### src/rtl/ftdi_fifo_emu_if.sv
// FT232H sync-245 FIFO bus between the FPGA-side master and the emulated chip.
// master = FPGA logic, slave = device model (drives flags and read data).
interface ftdi_fifo_emu_if;
    logic [7:0] data_out;
    logic       data_oe;
    logic [7:0] data_in;
    logic       rxf_n;
    logic       txe_n;
    logic       rd_n;
    logic       oe_n;
    logic       wr_n;

    modport master (
        input  data_out, data_oe, rxf_n, txe_n,
        output data_in, rd_n, oe_n, wr_n
    );

    modport slave (
        output data_out, data_oe, rxf_n, txe_n,
        input  data_in, rd_n, oe_n, wr_n
    );
endinterface

### src/rtl/ftdi_fifo_emu.sv
// Device-side FT232H sync-245 FIFO model with a host stream port standing in for USB.
// Optional FTDI_EMU_THROTTLE_EN: LFSR-driven backpressure on rxf_n/txe_n.
module ftdi_fifo_emu #(
    parameter int          RX_DEPTH  = 16,
    parameter int          TX_DEPTH  = 16,
    parameter logic [15:0] LFSR_SEED = 16'hACE1
) (
    input  logic       clk,
    input  logic       reset,
    ftdi_fifo_emu_if.slave bus,
    input  logic [7:0] host_tx_din,
    input  logic       host_tx_dv,
    output logic       host_tx_rdy,
    output logic [7:0] host_rx_dout,
    output logic       host_rx_dv,
    input  logic       host_rx_rdy,
    output logic       err_underrun,
    output logic       err_overrun,
    output logic       err_rd_no_oe
);
    localparam int RAW = $clog2(RX_DEPTH);
    localparam int TAW = $clog2(TX_DEPTH);
    localparam logic [RAW:0] RX_FULL = (RAW+1)'(RX_DEPTH);
    localparam logic [TAW:0] TX_FULL = (TAW+1)'(TX_DEPTH);

    logic [7:0]   rx_mem [RX_DEPTH];
    logic [7:0]   tx_mem [TX_DEPTH];
    logic [RAW-1:0] rx_wp, rx_rp;
    logic [TAW-1:0] tx_wp, tx_rp;
    logic [RAW:0] rx_cnt;
    logic [TAW:0] tx_cnt;

    logic thr_rx, thr_tx;
    logic rx_push, rx_pop, tx_push, tx_pop;

`ifdef FTDI_EMU_THROTTLE_EN
    logic [15:0] lfsr;

    // Galois form of x^16+x^14+x^13+x^11, shifting right
    always_ff @(posedge clk) begin
        if (reset) lfsr <= LFSR_SEED;
        else       lfsr <= {1'b0, lfsr[15:1]} ^ (lfsr[0] ? 16'hB400 : 16'h0000);
    end

    assign thr_rx = lfsr[0];
    assign thr_tx = lfsr[1];
`else
    logic unused_seed;
    assign unused_seed = ^LFSR_SEED;
    assign thr_rx = 1'b0;
    assign thr_tx = 1'b0;
`endif

    // Reset gating keeps every flag at its idle value while reset is held
    assign bus.rxf_n   = reset | (rx_cnt == '0) | thr_rx;
    assign bus.txe_n   = reset | (tx_cnt == TX_FULL) | thr_tx;
    assign host_tx_rdy = ~reset & (rx_cnt != RX_FULL);
    assign host_rx_dv  = ~reset & (tx_cnt != '0);

    assign bus.data_out = rx_mem[rx_rp];
    assign bus.data_oe  = ~bus.oe_n;
    assign host_rx_dout = tx_mem[tx_rp];

    assign rx_push = host_tx_dv & host_tx_rdy;
    assign rx_pop  = ~bus.rd_n & ~bus.oe_n & ~bus.rxf_n;
    assign tx_push = ~bus.wr_n & ~bus.txe_n;
    assign tx_pop  = host_rx_dv & host_rx_rdy;

    always_ff @(posedge clk) begin
        if (rx_push) rx_mem[rx_wp] <= host_tx_din;
        if (tx_push) tx_mem[tx_wp] <= bus.data_in;
    end

    always_ff @(posedge clk) begin
        if (reset) begin
            rx_wp  <= '0;
            rx_rp  <= '0;
            rx_cnt <= '0;
            tx_wp  <= '0;
            tx_rp  <= '0;
            tx_cnt <= '0;
        end else begin
            if (rx_push) rx_wp <= rx_wp + RAW'(1);
            if (rx_pop)  rx_rp <= rx_rp + RAW'(1);
            if (tx_push) tx_wp <= tx_wp + TAW'(1);
            if (tx_pop)  tx_rp <= tx_rp + TAW'(1);
            rx_cnt <= rx_cnt + (RAW+1)'(rx_push) - (RAW+1)'(rx_pop);
            tx_cnt <= tx_cnt + (TAW+1)'(tx_push) - (TAW+1)'(tx_pop);
        end
    end

    always_ff @(posedge clk) begin
        if (reset) begin
            err_underrun <= 1'b0;
            err_overrun  <= 1'b0;
            err_rd_no_oe <= 1'b0;
        end else begin
            if (~bus.rd_n & bus.rxf_n) err_underrun <= 1'b1;
            if (~bus.wr_n & bus.txe_n) err_overrun  <= 1'b1;
            if (~bus.rd_n & bus.oe_n)  err_rd_no_oe <= 1'b1;
        end
    end
endmodule

### src/flat_wrapper.sv
// flat-port wrapper written by rule: the top's interface ports become plain ports
module ftdi_fifo_emu_flat 
#(
    parameter int          RX_DEPTH  = 16,
    parameter int          TX_DEPTH  = 16,
    parameter logic [15:0] LFSR_SEED = 16'hACE1
)
  (clk, reset, host_tx_din, host_tx_dv, host_tx_rdy, host_rx_dout, host_rx_dv, host_rx_rdy, err_underrun, err_overrun, err_rd_no_oe, bus_data_out, bus_data_oe, bus_rxf_n, bus_txe_n, bus_data_in, bus_rd_n, bus_oe_n, bus_wr_n);
  ftdi_fifo_emu_if bus_i ();
  input  logic clk;
  input  logic reset;
  input  logic [7:0] host_tx_din;
  input  logic host_tx_dv;
  output logic host_tx_rdy;
  output logic [7:0] host_rx_dout;
  output logic host_rx_dv;
  input  logic host_rx_rdy;
  output logic err_underrun;
  output logic err_overrun;
  output logic err_rd_no_oe;
  output wire logic [$bits(bus_i.data_out)-1:0] bus_data_out;
  output wire logic [$bits(bus_i.data_oe)-1:0] bus_data_oe;
  output wire logic [$bits(bus_i.rxf_n)-1:0] bus_rxf_n;
  output wire logic [$bits(bus_i.txe_n)-1:0] bus_txe_n;
  input wire logic [$bits(bus_i.data_in)-1:0] bus_data_in;
  input wire logic [$bits(bus_i.rd_n)-1:0] bus_rd_n;
  input wire logic [$bits(bus_i.oe_n)-1:0] bus_oe_n;
  input wire logic [$bits(bus_i.wr_n)-1:0] bus_wr_n;
  assign bus_data_out = bus_i.data_out;
  assign bus_data_oe = bus_i.data_oe;
  assign bus_rxf_n = bus_i.rxf_n;
  assign bus_txe_n = bus_i.txe_n;
  assign bus_i.data_in = bus_data_in;
  assign bus_i.rd_n = bus_rd_n;
  assign bus_i.oe_n = bus_oe_n;
  assign bus_i.wr_n = bus_wr_n;
  ftdi_fifo_emu #(.RX_DEPTH(RX_DEPTH), .TX_DEPTH(TX_DEPTH), .LFSR_SEED(LFSR_SEED)) u_core (.clk(clk), .reset(reset), .bus(bus_i), .host_tx_din(host_tx_din), .host_tx_dv(host_tx_dv), .host_tx_rdy(host_tx_rdy), .host_rx_dout(host_rx_dout), .host_rx_dv(host_rx_dv), .host_rx_rdy(host_rx_rdy), .err_underrun(err_underrun), .err_overrun(err_overrun), .err_rd_no_oe(err_rd_no_oe));
endmodule
### config.mk
export PLATFORM = ihp-sg13g2
export DESIGN_NAME = ftdi_fifo_emu_flat
export DESIGN_NICKNAME = d
export VERILOG_FILES = /design/src/rtl/ftdi_fifo_emu_if.sv /design/src/rtl/ftdi_fifo_emu.sv /design/src/flat_wrapper.sv
export SDC_FILE = /design/constraint.sdc
export NUM_CORES = 1
export LEC_CHECK = 0
export BUFFER_PORTS_ARGS = -buffer_cell sg13g2_buf_2
export CORE_UTILIZATION = 50
export DETAILED_ROUTE_END_ITERATION = 10
export PLACE_DENSITY_LB_ADDON = 0.12
export REMOVE_ABC_BUFFERS = 1
export SLEW_MARGIN = 20
export SYNTH_ARGS = -nofsm -noshare
export SYNTH_HDL_FRONTEND = slang
export SYNTH_SLANG_ARGS = --single-unit
### constraint.sdc
create_clock -name clk -period 1.45 [get_ports clk]
set_clock_uncertainty 0.05 [all_clocks]
set_input_delay 0.0725 -clock clk [delete_from_list [all_inputs] [get_ports clk]]
set_output_delay 0.0725 -clock clk [all_outputs]
set_load 0.05 [all_outputs]
Word level (Yosys, flattened, before mapping)
Memories as Yosys holds them, arrays and structs flattened. A register that Yosys moved wholly into a read port is not among the register bits.
Cells that the tools add are included.
{"block": "word_totals", "ff_bits": 29, "ramBits": 256, "in_bits": 23, "output_inout_bits": 24, "word_cells": 49, "n_memories": 2}
{"name": "u_core.rx_mem", "depth": 16, "word_bits": 8, "rd": 1, "rd_ports_with_merged_regs": 1, "wr": 1, "line": "ftdi_fifo_emu.sv:26", "rtl": "logic [7:0] rx_mem [RX_DEPTH];"}
{"name": "u_core.tx_mem", "depth": 16, "word_bits": 8, "rd": 1, "rd_ports_with_merged_regs": 1, "wr": 1, "line": "ftdi_fifo_emu.sv:27", "rtl": "logic [7:0] tx_mem [TX_DEPTH];"}
{"block": "op_classes", "n_addsub": 8, "eq_ne": 2, "mux": 8, "bitwise": 18, "reduce_logical": 2}
{"op": "4-bit by 1-bit adder with 4-bit output (second input constant)", "n": 4}
{"op": "4-bit two-way mux", "n": 4}
{"op": "5-bit by 1-bit adder with 5-bit output", "n": 2}
{"op": "1-bit AND", "n": 10}
{"op": "5-bit by 1-bit subtractor with 5-bit output", "n": 2}
{"op": "1-bit NOT", "n": 6}
{"op": "5-bit == test (second input constant)", "n": 1}
{"op": "5-bit logical NOT", "n": 1}
{"op": "5-bit inequality test (second input constant)", "n": 1}
{"op": "5-bit nonzero test", "n": 1}
{"op": "1-bit two-way mux", "n": 4}
{"op": "1-bit OR", "n": 2}

Depth between registers and ports, before layout
Gate-level depths: netlist (run 1).
{"block": "logic_depth", "depth_word": 6, "depth_mapped": 8, "depth_no_buf": 4}

Worst setup path before layout (run 1)
Ideal clock, no wire load.
{"block": "synth_timing", "path_type": "reg2out", "from": "register (tool-made name)", "to": "output port bus_data_out[3]", "arrival_ps": 1093, "required_time_ps": 1327, "slack_ps": 235, "path_stages_with_launch": 6, "path_buffers": 2, "path_cell_list": "dfrbpq_1 > buf_2 > buf_2 > mux4_1 > a22oi_1 > nand2_1"}
{"item": "end, declared", "line": "flat_wrapper.sv:21", "rtl": "output wire logic [$bits(bus_i.data_out)-1:0] bus_data_out;"}

==> results of run 1 <==
==> per-stage QoR <==
step,std cells,hold slack [ns]
floorplan,1180,0.0752
global placement,1350,0.223
detailed placement,1350,0.227
CTS,1422,0.00733
global route,1432,0.0357
finish,1432,0.0338
==> power by group through the flow <==
stage | logic [uW] | clock network [uW] | registers, uW
finish | 1950 | 6840 | 11900
global route | 2110 | 7210 | 12000
CTS | 1860 | 6910 | 11900
detailed placement | 1670 | 0 | 12000
global placement | 1650 | 0 | 12000
floorplan | 1160 | 0 | 12000
==> final cells by class <==
class                   instances  area (um2)  share of cell area, %
clock buffers                  50        2050                   6.60
flip-flops and latches        293       14400                   46.2
multi-input cells             579        9770                   31.4
inverters                      15        81.6                  0.263
tie cells                     293        2130                   6.84
repair buffers                202        2690                   8.66
==> logic make-up (layout without fill, tap and decap cells) <==
group	count (synthesis)	count (layout)
muxes	328	328
DFF	293	293
and+or+nand+nor	171	171
buffers and inverters	134	267
AOI/OAI and AO/OA	71	71
xor gates and xnor gates	9	9
other	1	293
==> how the worst max path moves through the flow <==
stage,startpoint,end,slack (ns),depth (start not counted)
floorplan,flip-flop,bus_data_out[0],-0.43,3
global placement,u_core.tx_cnt[1]$_SDFF_PP0_,u_core.tx_mem[14][4]$_DFFE_PP_,0.08,6
detailed placement,u_core.tx_cnt[1]$_SDFF_PP0_,u_core.tx_mem[14][5]$_DFFE_PP_,0.08,6
CTS,flip-flop,bus_data_out[0],-0.007,6
global route,flip-flop,bus_data_out[4],-0.07,6
finish,flip-flop,bus_data_out[5],0.02,6
==> cell usage after synthesis <==
| cell type | count | area (um2) |
|---|---|---|
| dfrbpq_1 | 293 | 14400 |
| mux2_1 | 264 | 4790 |
| mux4_1 | 64 | 2440 |
| buf_1 | 57 | 414 |
| nand2_1 | 36 | 261 |
| a22oi_1 | 32 | 347 |
| buf_8 | 31 | 731 |
| nor2_1 | 31 | 225 |
| nand3_1 | 23 | 209 |
| a21oi_1 | 21 | 191 |
| buf_2 | 19 | 172 |
| nor2b_1 | 18 | 163 |
| nand4_1 | 16 | 174 |
| inv_1 | 15 | 81.6 |
| buf_4 | 12 | 174 |
| o21ai_1 | 11 | 99.8 |
| and2_1 | 9 | 81.6 |
| xnor2_1 | 9 | 131 |
| and4_1 | 6 | 87.1 |
| or2_1 | 5 | 45.4 |
| nand3b_1 | 4 | 50.8 |
| nor4_2 | 4 | 87.1 |
| or3_1 | 4 | 50.8 |
| or4_1 | 4 | 58.1 |
| a21o_1 | 3 | 38.1 |
| a221oi_1 | 3 | 43.5 |
| and3_1 | 3 | 38.1 |
| nand2b_1 | 2 | 18.1 |
| nor3_1 | 2 | 18.1 |
| nor3_2 | 2 | 32.7 |
| a21oi_2 | 1 | 14.5 |
| nand2_2 | 1 | 10.9 |
| or3_2 | 1 | 14.5 |
| tiehi | 1 | 7.26 |
==> worst max-delay path, stage by stage, from the launching register on <==
cell and delay [ns]:
dfrbpq_2 0.22, buf_8 0.11, buf_16 0.08, mux4_1 0.24
a22oi_1 0.14, nand2_1 0.09, buf_4 0.12
==> sequential cells by signal, summed over array words and instances (netlist names), named ones only <==
| name | cells |
|---|---|
| u_core.err_overrun | 1 |
| u_core.err_rd_no_oe | 1 |
| u_core.err_underrun | 1 |
| u_core.rx_cnt | 5 |
| u_core.rx_mem | 128 |
| u_core.rx_rp | 4 |
| u_core.rx_wp | 4 |
| u_core.tx_cnt | 5 |
| u_core.tx_mem | 128 |
| u_core.tx_rp | 4 |
| u_core.tx_wp | 4 |
==> layer usage <==
layer | wire [um] | part of all wire [%] | up-vias
Metal5 | 0 | 0 | -
Metal4 | 88 | 0.22 | 0
Metal3 | 20000 | 49 | 22
Metal2 | 20600 | 51 | 3647
Metal1 | - | - | 4504
==> timing repair <==
| item | 4_1_cts | 5_1_grt |
|---|---|---|
| cloned | 0 | 0 |
| setup endpoints to repair | 16 | 27 |
| gates resized for setup | 61 | 39 |
| endpoints found under the hold margin | 44 | 0 |
| hold buffers | 16 | 0 |
| setup buffers | 6 | 10 |
| pin swaps | 6 | 16 |
==> out/results.tsv, run 1 <==
stage	metric	value	unit
power	combinational share of power	9.4	%
detailed_routing	vias	8173	
synthesis	Post-Syn Area	25700	um2
clock_tree	root buffer cell	buf_8	
clock_tree	CTS Buf Count	46	
clock_tree	CTS Buffer Depth	3	
die	Die Y	262	um
global_route	gr busiest metal	Metal2	
sta	fmax	0.698	GHz
place	global placement routability congestion	0.461	
synthesis	XOR/XNOR Fraction of Synth Area	0.509	%
final_layout	final net count	1453	
flow_run	Max Cap Viol	0	
power	P per Cell Area	667	nW/um2
detailed_routing	drt pass-1 iters	4	
detailed_routing	post-route ant nets	0	
global_route	Metal3 Track Usage GR	14.2	%
synthesis	yosys warns	1	
sta	min cycle time layout	1.43	ns
sta	setup_tns	0	ns
sta	Setup WS post-layout	0.0172	ns
synthesis	largest family of logic cells by synthesized area	multiplexers	
clock_tree	CTS tree	built	
detailed_routing	initial DRC count	299	
global_route	largest net degree at the start of global routing	9	
final_layout	Synth-to-Final Area Change	21.2	%
critical_path	CP arrival	1.31	ns
global_route	grt ovf	0	
final_layout	share of cells above drive strength 1	13.5	%
die	std cell rows	59	
critical_path	r2r setup slk	0.14	ns
critical_path	Required @ worst endpoint	1.33	ns
power	Max IR drop VDD	10.1	mV
critical_path	worst r2r path cells	7	
hold_path	worst min path class	input pin to flip-flop	
die	CORE AREA	50400	um2
power	Final Power	20700	uW
global_route	Metal2 Usage GRT	17.5	%
critical_path	Max FO, Critical Path	5	
critical_path	kind of critical path	flip-flop to primary output	
synthesis	post-synthesis mux area share	28.2	%
die	area of the die	68400	um2
global_route	antenna violations before repair	0	
clock_tree	Clock Latency Late Sink	0.31	ns
power	sequential power share	57.6	%
clock_tree	htree depth	3	
final_layout	antenna cells	0	
power	Clk pwr share	33.0	%
die	# IOs	47	
place	placed cell areas	27900	um2
clock_tree	clk sinks	293	
power	Leak	1.44	uW
final_layout	Filler Cell Count	2371	
synthesis	syn avg cell area	25.5	um2
critical_path	critical path launch point type	flip-flop	
power	Sw Pwr	3470	uW
sta	final hold vios	0	
sta	max-fanout violation count	0	
sta	Final setup viols	0	
synthesis	Synth cell types	34	
run_status	run status	finished clean	
synthesis	post-synthesis compound-gate area fraction	2.86	%
detailed_routing	via/cell ratio	5.71	
synthesis	Seq/Total Area, Yosys	56.0	%
detailed_routing	Residual DRC	0	
final_layout	most common cell after layout, fill and taps aside	tiehi	
critical_path	worst flop-to-flop path endpoint	u_core.rx_mem[14][3]$_DFFE_PP_	
synthesis	cells after synthesis	1007	
critical_path	Worst setup EP type	primary output	
die	Tapcells	0	
detailed_routing	Avg WL per Cell	28.4	um
hold_path	Worst Hold Path Cells	4	
place	Place WS	0.0752	ns
final_layout	most frequent cells in the layout	tiehi, dfrbpq_1, mux2_1	
synthesis	#FFs+latches synth	293	
power	Sw Ratio	16.7	%
power	Internal Power	17300	uW
place	port buffer count	46	
clock_tree	CTS clk-pin slew, worst paths	0.03	ns
sta	Rel. slew slack	88.5	%
place	hpwl dp	29.8	mm
sta	RSZ-0062 raised after global routing	yes	
global_route	Metal4 usage	0	%
detailed_routing	Post-Route WL	40.7	mm
die	Initial Util	50.9	%
critical_path	worst r2r src	u_core.rx_cnt[2]$_SDFF_PP0_	
final_layout	fin util	61.7	%
final_layout	design area	31100	um2
hold_path	Hold Path End	u_core.rx_cnt[0]$_SDFF_PP0_	
global_route	vias in the first global route	9099	
die	Die W	262	um
sta	Slew Viols, Final	0	
global_route	Global Route Usage Sum	7.86	%
hold_path	Hold Startpoint	host_tx_dv	
sta	measured slew at the worst slew-check pin	0.288	ns
global_route	first-pass GRT wire length	63.4	mm
synthesis	Simple-Gate Fraction of Synth Area	6.34	%
sta	fin crit share	98.8	%
(Power assumes the default switching activity.)
==> run 2, diff against run 1 <==
--- a/config.mk
+++ b/config.mk
@@ -6,10 +6,12 @@
 export NUM_CORES = 1
 export LEC_CHECK = 0
 export BUFFER_PORTS_ARGS = -buffer_cell sg13g2_buf_2
+export CORE_ASPECT_RATIO = 1.1
 export CORE_UTILIZATION = 50
 export DETAILED_ROUTE_END_ITERATION = 10
 export PLACE_DENSITY_LB_ADDON = 0.12
 export REMOVE_ABC_BUFFERS = 1
+export SETUP_SLACK_MARGIN = 0.1
 export SLEW_MARGIN = 20
 export SYNTH_ARGS = -nofsm -noshare
 export SYNTH_HDL_FRONTEND = slang
==> out/results.tsv, run 2 (synthesis gave the netlist of run 1 again) <==
stage	metric	value	unit
critical_path	CP Buf/Inv Count	3	
flow_run	Max Cap Viol	0	
clock_tree	CTS tree	built	
critical_path	kind of critical path	flip-flop to primary output	
final_layout	most frequent cells in the layout	tiehi, dfrbpq_1, mux2_1	
sta	max-fanout violation count	0	
final_layout	share of cells above drive strength 1	13.9	%
power	Sw Pwr	3460	uW
final_layout	most common cell after layout, fill and taps aside	tiehi	
power	Leak	1.43	uW
global_route	largest net degree at the start of global routing	9	
critical_path	Max FO, Critical Path	6	
detailed_routing	Avg WL per Cell	27.3	um
power	P per Cell Area	656	nW/um2
critical_path	most used cell, CP	buf_8	
power	Sw Ratio	16.7	%
clock_tree	clk sinks	293	
clock_tree	root buffer cell	buf_8	
detailed_routing	Metal2 wire length	23.5	mm
clock_tree	Clock Latency Late Sink	0.30	ns
final_layout	register area	14400	um2
run_status	failing checks	negative setup slack	
hold_path	worst min path class	input pin to flip-flop	
final_layout	Synth-to-Final Area Change	23.1	%
critical_path	Required @ worst endpoint	1.33	ns
place	hpwl dp	30.0	mm
sta	fmax	0.685	GHz
final_layout	Regs by FF count	u_core.rx_mem: 128 flops, u_core.tx_mem: 128 flops	
place	dpl cells	1357	
global_route	vias in the first global route	9221	
detailed_routing	vias	8472	
power	sequential power share	57.6	%
critical_path	CP arrival	1.34	ns
place	port buffer count	46	
critical_path	critical-path cell list	buf_8 -> buf_16 -> mux4_1 -> a22oi_1 -> nand2_2 -> buf_8	
clock_tree	CTS clk-pin slew, worst paths	0.03	ns
detailed_routing	initial DRC count	314	
critical_path	critical path's slowest cell	dfrbpq_2	
die	Die Y	273	um
clock_tree	CTS Buffer Depth	3	
detailed_routing	WL Metal4	333	um
sta	min cycle time layout	1.46	ns
critical_path	Worst path max stage delay	0.25	ns
critical_path	Worst setup EP type	primary output	
detailed_routing	Residual DRC	0	
sta	measured slew at the worst slew-check pin	0.447	ns
die	Tapcells	0	
detailed_routing	post-route ant nets	0	
final_layout	final net count	1484	
die	Initial Util	50.8	%
global_route	Global Route Usage Sum	7.73	%
place	global placement routability congestion	0.468	
sta	Setup WS post-layout	-0.00993	ns
sta	final hold vios	0	
detailed_routing	via/cell ratio	5.79	
sta	Final setup viols	1	
sta	Slew Viols, Final	0	
die	Die W	251	um
global_route	grt ovf	0	
power	Clk pwr share	33.0	%
die	std cell rows	62	
power	Final Power	20700	uW
power	Internal Power	17300	uW
clock_tree	CTS Buf Count	46	
die	CORE AREA	50500	um2
critical_path	crit-path leading delay family	buffers and inverters	
sta	Rel. slew slack	82.2	%
final_layout	design area	31600	um2
run_status	run status	finished with violations	
die	area of the die	68400	um2
final_layout	multi-input logic area	9800	um2
power	combinational share of power	9.4	%
detailed_routing	Metal3 wire len	16.2	mm
place	placed cell areas	27900	um2
final_layout	Filler Cell Count	2315	
clock_tree	htree depth	3	
global_route	antenna violations before repair	0	
power	Max IR drop VDD	13.9	mV
global_route	first-pass GRT wire length	62.7	mm
die	# IOs	47	
detailed_routing	drt pass-1 iters	4	
sta	fin crit share	101	%
critical_path	critical path launch point type	flip-flop	
final_layout	antenna cells	0	
final_layout	Layout Cells excl Fill	1463	
sta	RSZ-0062 raised after global routing	yes	
detailed_routing	Post-Route WL	40.0	mm
[run 2: changes by cell type in the layout (fill, tap and decap cells not counted), moves of 3 or more]
cell / previous run / this run
and4_1: 6 / 1
and4_2: 0 / 5
buf_1: 70 / 96
buf_16: 47 / 50
buf_2: 56 / 41
buf_4: 17 / 26
buf_8: 46 / 50
dlygate4sd3_1: 16 / 20
[run 2: worst paths after layout]
path	startpoint	endpoint	slack [ns]	cells past startpoint
worst max-delay path	flip-flop	bus_data_out[3]	-0.01	6
worst min-delay path	host_rx_rdy	u_core.tx_rp[3]$_SDFFE_PP0P_	0.04	5
worst max register to register	u_core.tx_cnt[3]$_SDFF_PP0_	u_core.tx_mem[13][2]$_DFFE_PP_	0.16	8
worst min register to register	u_core.err_underrun$_SDFFE_PP0P_	u_core.err_underrun$_SDFFE_PP0P_	0.23	2
[run 2: area by class of cell]
type | count | share of cell area [%]
tie cells | 293 | 6.73
clock buffers | 50 | 6.49
inverters | 15 | 0.258
multi-input cells | 579 | 31.0
flip-flops and latches | 293 | 45.5
repair buffers | 233 | 10.0
[run 2: per-layer routing]
| metal | up-vias | part of all wire, % | GRT usage [%] |
|---|---|---|---|
| Metal4 | 0 | 0.83 | 0.0316 |
| Metal2 | 3827 | 59 | 20.1 |
| Metal1 | 4575 | - | - |
| Metal3 | 70 | 40 | 11.6 |
| Metal5 | - | 0 | 0 |
[run 2: timing repair]
action | CTS | global route
hold buffers | 20 | 0
setup buffers | 20 | 16
pin swaps | 14 | 14
hold endpoints to repair | 64 | 0
resized for setup | 81 | 43
endpoints found under the setup margin | 109 | 95
[run 2: worst register-to-register path, stage delays in order, from the launching register on]
cell and delay, ns:
dfrbpq_2 0.18, nor4_2 0.17, buf_2 0.13, nand2_2 0.08, buf_8 0.10, buf_8 0.07
nand4_1 0.06, buf_4 0.15, mux2_1 0.18
[run 2: power groups by stage]
stage | registers (uW) | logic (uW) | clock network, uW
after global routing | 12000 | 2110 | 7180
final | 11900 | 1950 | 6840
after detailed placement | 12000 | 1680 | 0
after CTS | 11900 | 1880 | 6940
after floorplan | 12000 | 1160 | 0
after global placement | 12000 | 1660 | 0
[run 2: per-stage QoR]
| stage | setup WS (ns) | hold WS (ns) | utilization, % | TNS [ns] |
|---|---|---|---|---|
| 6_report | -0.00993 | 0.0383 | 62.5 | -0.00993 |
| 5_1_grt | -0.101 | 0.0292 | 62.5 | -1.07 |
| 4_1_cts | -0.0691 | 0.0167 | 61.7 | -0.409 |
| 3_5_place_dp | -0.0761 | 0.225 | 55.3 | -1.24 |
| 3_3_place_gp | -0.0786 | 0.221 | 55.3 | -0.660 |
| 2_1_floorplan | -0.425 | 0.0752 | - | -19.42 |
==> run 3, diff against run 2 <==
--- a/config.mk
+++ b/config.mk
@@ -9,6 +9,7 @@
 export CORE_ASPECT_RATIO = 1.1
 export CORE_UTILIZATION = 50
 export DETAILED_ROUTE_END_ITERATION = 10
+export HOLD_SLACK_MARGIN = 0.1
 export PLACE_DENSITY_LB_ADDON = 0.12
 export REMOVE_ABC_BUFFERS = 1
 export SETUP_SLACK_MARGIN = 0.1
==> out/results.tsv, run 3 (synthesis gave the netlist of run 1 again) <==
stage	metric	value	unit
detailed_routing	Post-Route WL	40.0	mm
clock_tree	root buffer cell	buf_8	
critical_path	Max FO, Critical Path	6	
critical_path	Worst path max stage delay	0.25	ns
detailed_routing	Residual DRC	0	
critical_path	Worst setup EP type	primary output	
power	P per Cell Area	655	nW/um2
critical_path	critical path launch point type	flip-flop	
clock_tree	htree depth	3	
power	Final Power	20700	uW
global_route	vias in the first global route	9233	
global_route	antenna violations before repair	0	
flow_run	Max Cap Viol	0	
detailed_routing	Metal2 wire length	23.5	mm
global_route	largest net degree at the start of global routing	9	
sta	fin crit share	101	%
clock_tree	CTS clk-pin slew, worst paths	0.03	ns
global_route	first-pass GRT wire length	62.8	mm
sta	min cycle time layout	1.46	ns
clock_tree	Clock Latency Late Sink	0.30	ns
final_layout	Filler Cell Count	2313	
final_layout	Regs by FF count	u_core.rx_mem: 128 flops, u_core.tx_mem: 128 flops	
detailed_routing	WL Metal4	302	um
final_layout	final net count	1486	
die	Tapcells	0	
place	hpwl dp	30.0	mm
place	Place WS	-0.0761	ns
final_layout	multi-input logic area	9800	um2
die	CORE AREA	50500	um2
final_layout	Synth-to-Final Area Change	23.3	%
run_status	run status	finished with violations	
detailed_routing	Avg WL per Cell	27.3	um
die	Initial Util	50.8	%
sta	Setup WS post-layout	-0.00888	ns
power	Leak	1.43	uW
critical_path	Required @ worst endpoint	1.33	ns
detailed_routing	drt pass-1 iters	4	
place	dpl cells	1357	
global_route	gr busiest metal	Metal2	
global_route	Metal2 Usage GRT	20.2	%
clock_tree	CTS tree	built	
critical_path	critical-path cell list	buf_8 -> buf_16 -> mux4_1 -> a22oi_1 -> nand2_2 -> buf_8	
final_layout	share of cells above drive strength 1	13.9	%
place	port buffer count	46	
detailed_routing	via/cell ratio	5.80	
sta	Slew Viols, Final	0	
global_route	Metal4 usage	0.0316	%
final_layout	most frequent cells in the layout	tiehi, dfrbpq_1, mux2_1	
sta	Rel. slew slack	82.2	%
global_route	Metal3 Track Usage GR	11.6	%
critical_path	kind of critical path	flip-flop to primary output	
run_status	failing checks	negative setup slack	
die	# IOs	47	
detailed_routing	Metal3 wire len	16.2	mm
global_route	Global Route Usage Sum	7.73	%
sta	fmax	0.685	GHz
die	std cell rows	62	
sta	measured slew at the worst slew-check pin	0.446	ns
place	global placement routability congestion	0.468	
hold_path	worst min path class	input pin to flip-flop	
final_layout	most common cell after layout, fill and taps aside	tiehi	
final_layout	antenna cells	0	
sta	final hold vios	0	
sta	RSZ-0062 raised after global routing	yes	
die	Die Y	273	um
final_layout	register area	14400	um2
die	area of the die	68400	um2
global_route	grt ovf	0	
final_layout	Layout Cells excl Fill	1465	
critical_path	most used cell, CP	buf_8	
detailed_routing	post-route ant nets	0	
critical_path	CP arrival	1.34	ns
sta	Final setup viols	1	
die	Die W	251	um
detailed_routing	vias	8501	
detailed_routing	initial DRC count	294	
critical_path	critical path's slowest cell	dfrbpq_2	
clock_tree	CTS Buffer Depth	3	
clock_tree	clk sinks	293	
power	Max IR drop VDD	13.9	mV
clock_tree	CTS Buf Count	46	
sta	max-fanout violation count	0	
[run 3: cell types whose count changed in the layout (fill, tap and decap cells not counted)]
cell,before,now
dlygate4sd3_1,20,22
[run 3: timing repair]
action | CTS | global route
setup endpoints to repair | 109 | 95
resized for setup | 81 | 43
hold buffers | 22 | 0
pin swaps | 14 | 14
endpoints found under the hold margin | 163 | 0
setup buffers | 20 | 16
[run 3: path summary, 6_finish.rpt]
kind,to,start,slack (ns),cells past startpoint
worst max-delay path,bus_data_out[3],flip-flop,-0.009,6
worst max register to register,u_core.tx_mem[13][2]$_DFFE_PP_,u_core.tx_cnt[3]$_SDFF_PP0_,0.16,8
worst min-delay path,u_core.tx_wp[3]$_SDFFE_PP0P_,reset,0.13,5
worst min register to register,u_core.err_underrun$_SDFFE_PP0P_,u_core.err_underrun$_SDFFE_PP0P_,0.23,2
[run 3: area by class of cell]
type / count / area share, %
sequential: 293 / 45.4
timing repair buffer: 235 / 10.1
tie: 293 / 6.73
clock buffer: 50 / 6.48
inverter: 15 / 0.258
multi-input combinational: 579 / 31.0
[run 3: power by group]
group / switching (uW) / internal, uW
clock: 2340 / 4500
combinational: 921 / 1030
sequential: 198 / 11700
[run 3: critical path: cells and delay by family, from the launching register on]
| kind | cells | cell delay, ns |
|---|---|---|
| buffers and inverters | 3 | 0.29 |
| DFF | 1 | 0.25 |
| muxes | 1 | 0.23 |
| AOI/OAI and AO/OA | 1 | 0.13 |
| and+or+nand+nor | 1 | 0.12 |
[run 3: layer usage]
metal   up-vias  share of wire [%]
Metal1     4582                  -
Metal3       62                 40
Metal2     3857                 59
Metal5        -                  0
Metal4        0               0.76
[run 3: metrics by stage]
stage	cell area (um2)	hold slack [ns]	utilization, %	setup TNS [ns]
floorplan	26300	0.0752	-	-19.42
global placement	27900	0.221	55.3	-0.660
detailed placement	27900	0.225	55.3	-1.24
CTS	31200	0.104	61.7	-0.409
global route	31600	0.121	62.6	-1.07
finish	31600	0.134	62.6	-0.00888
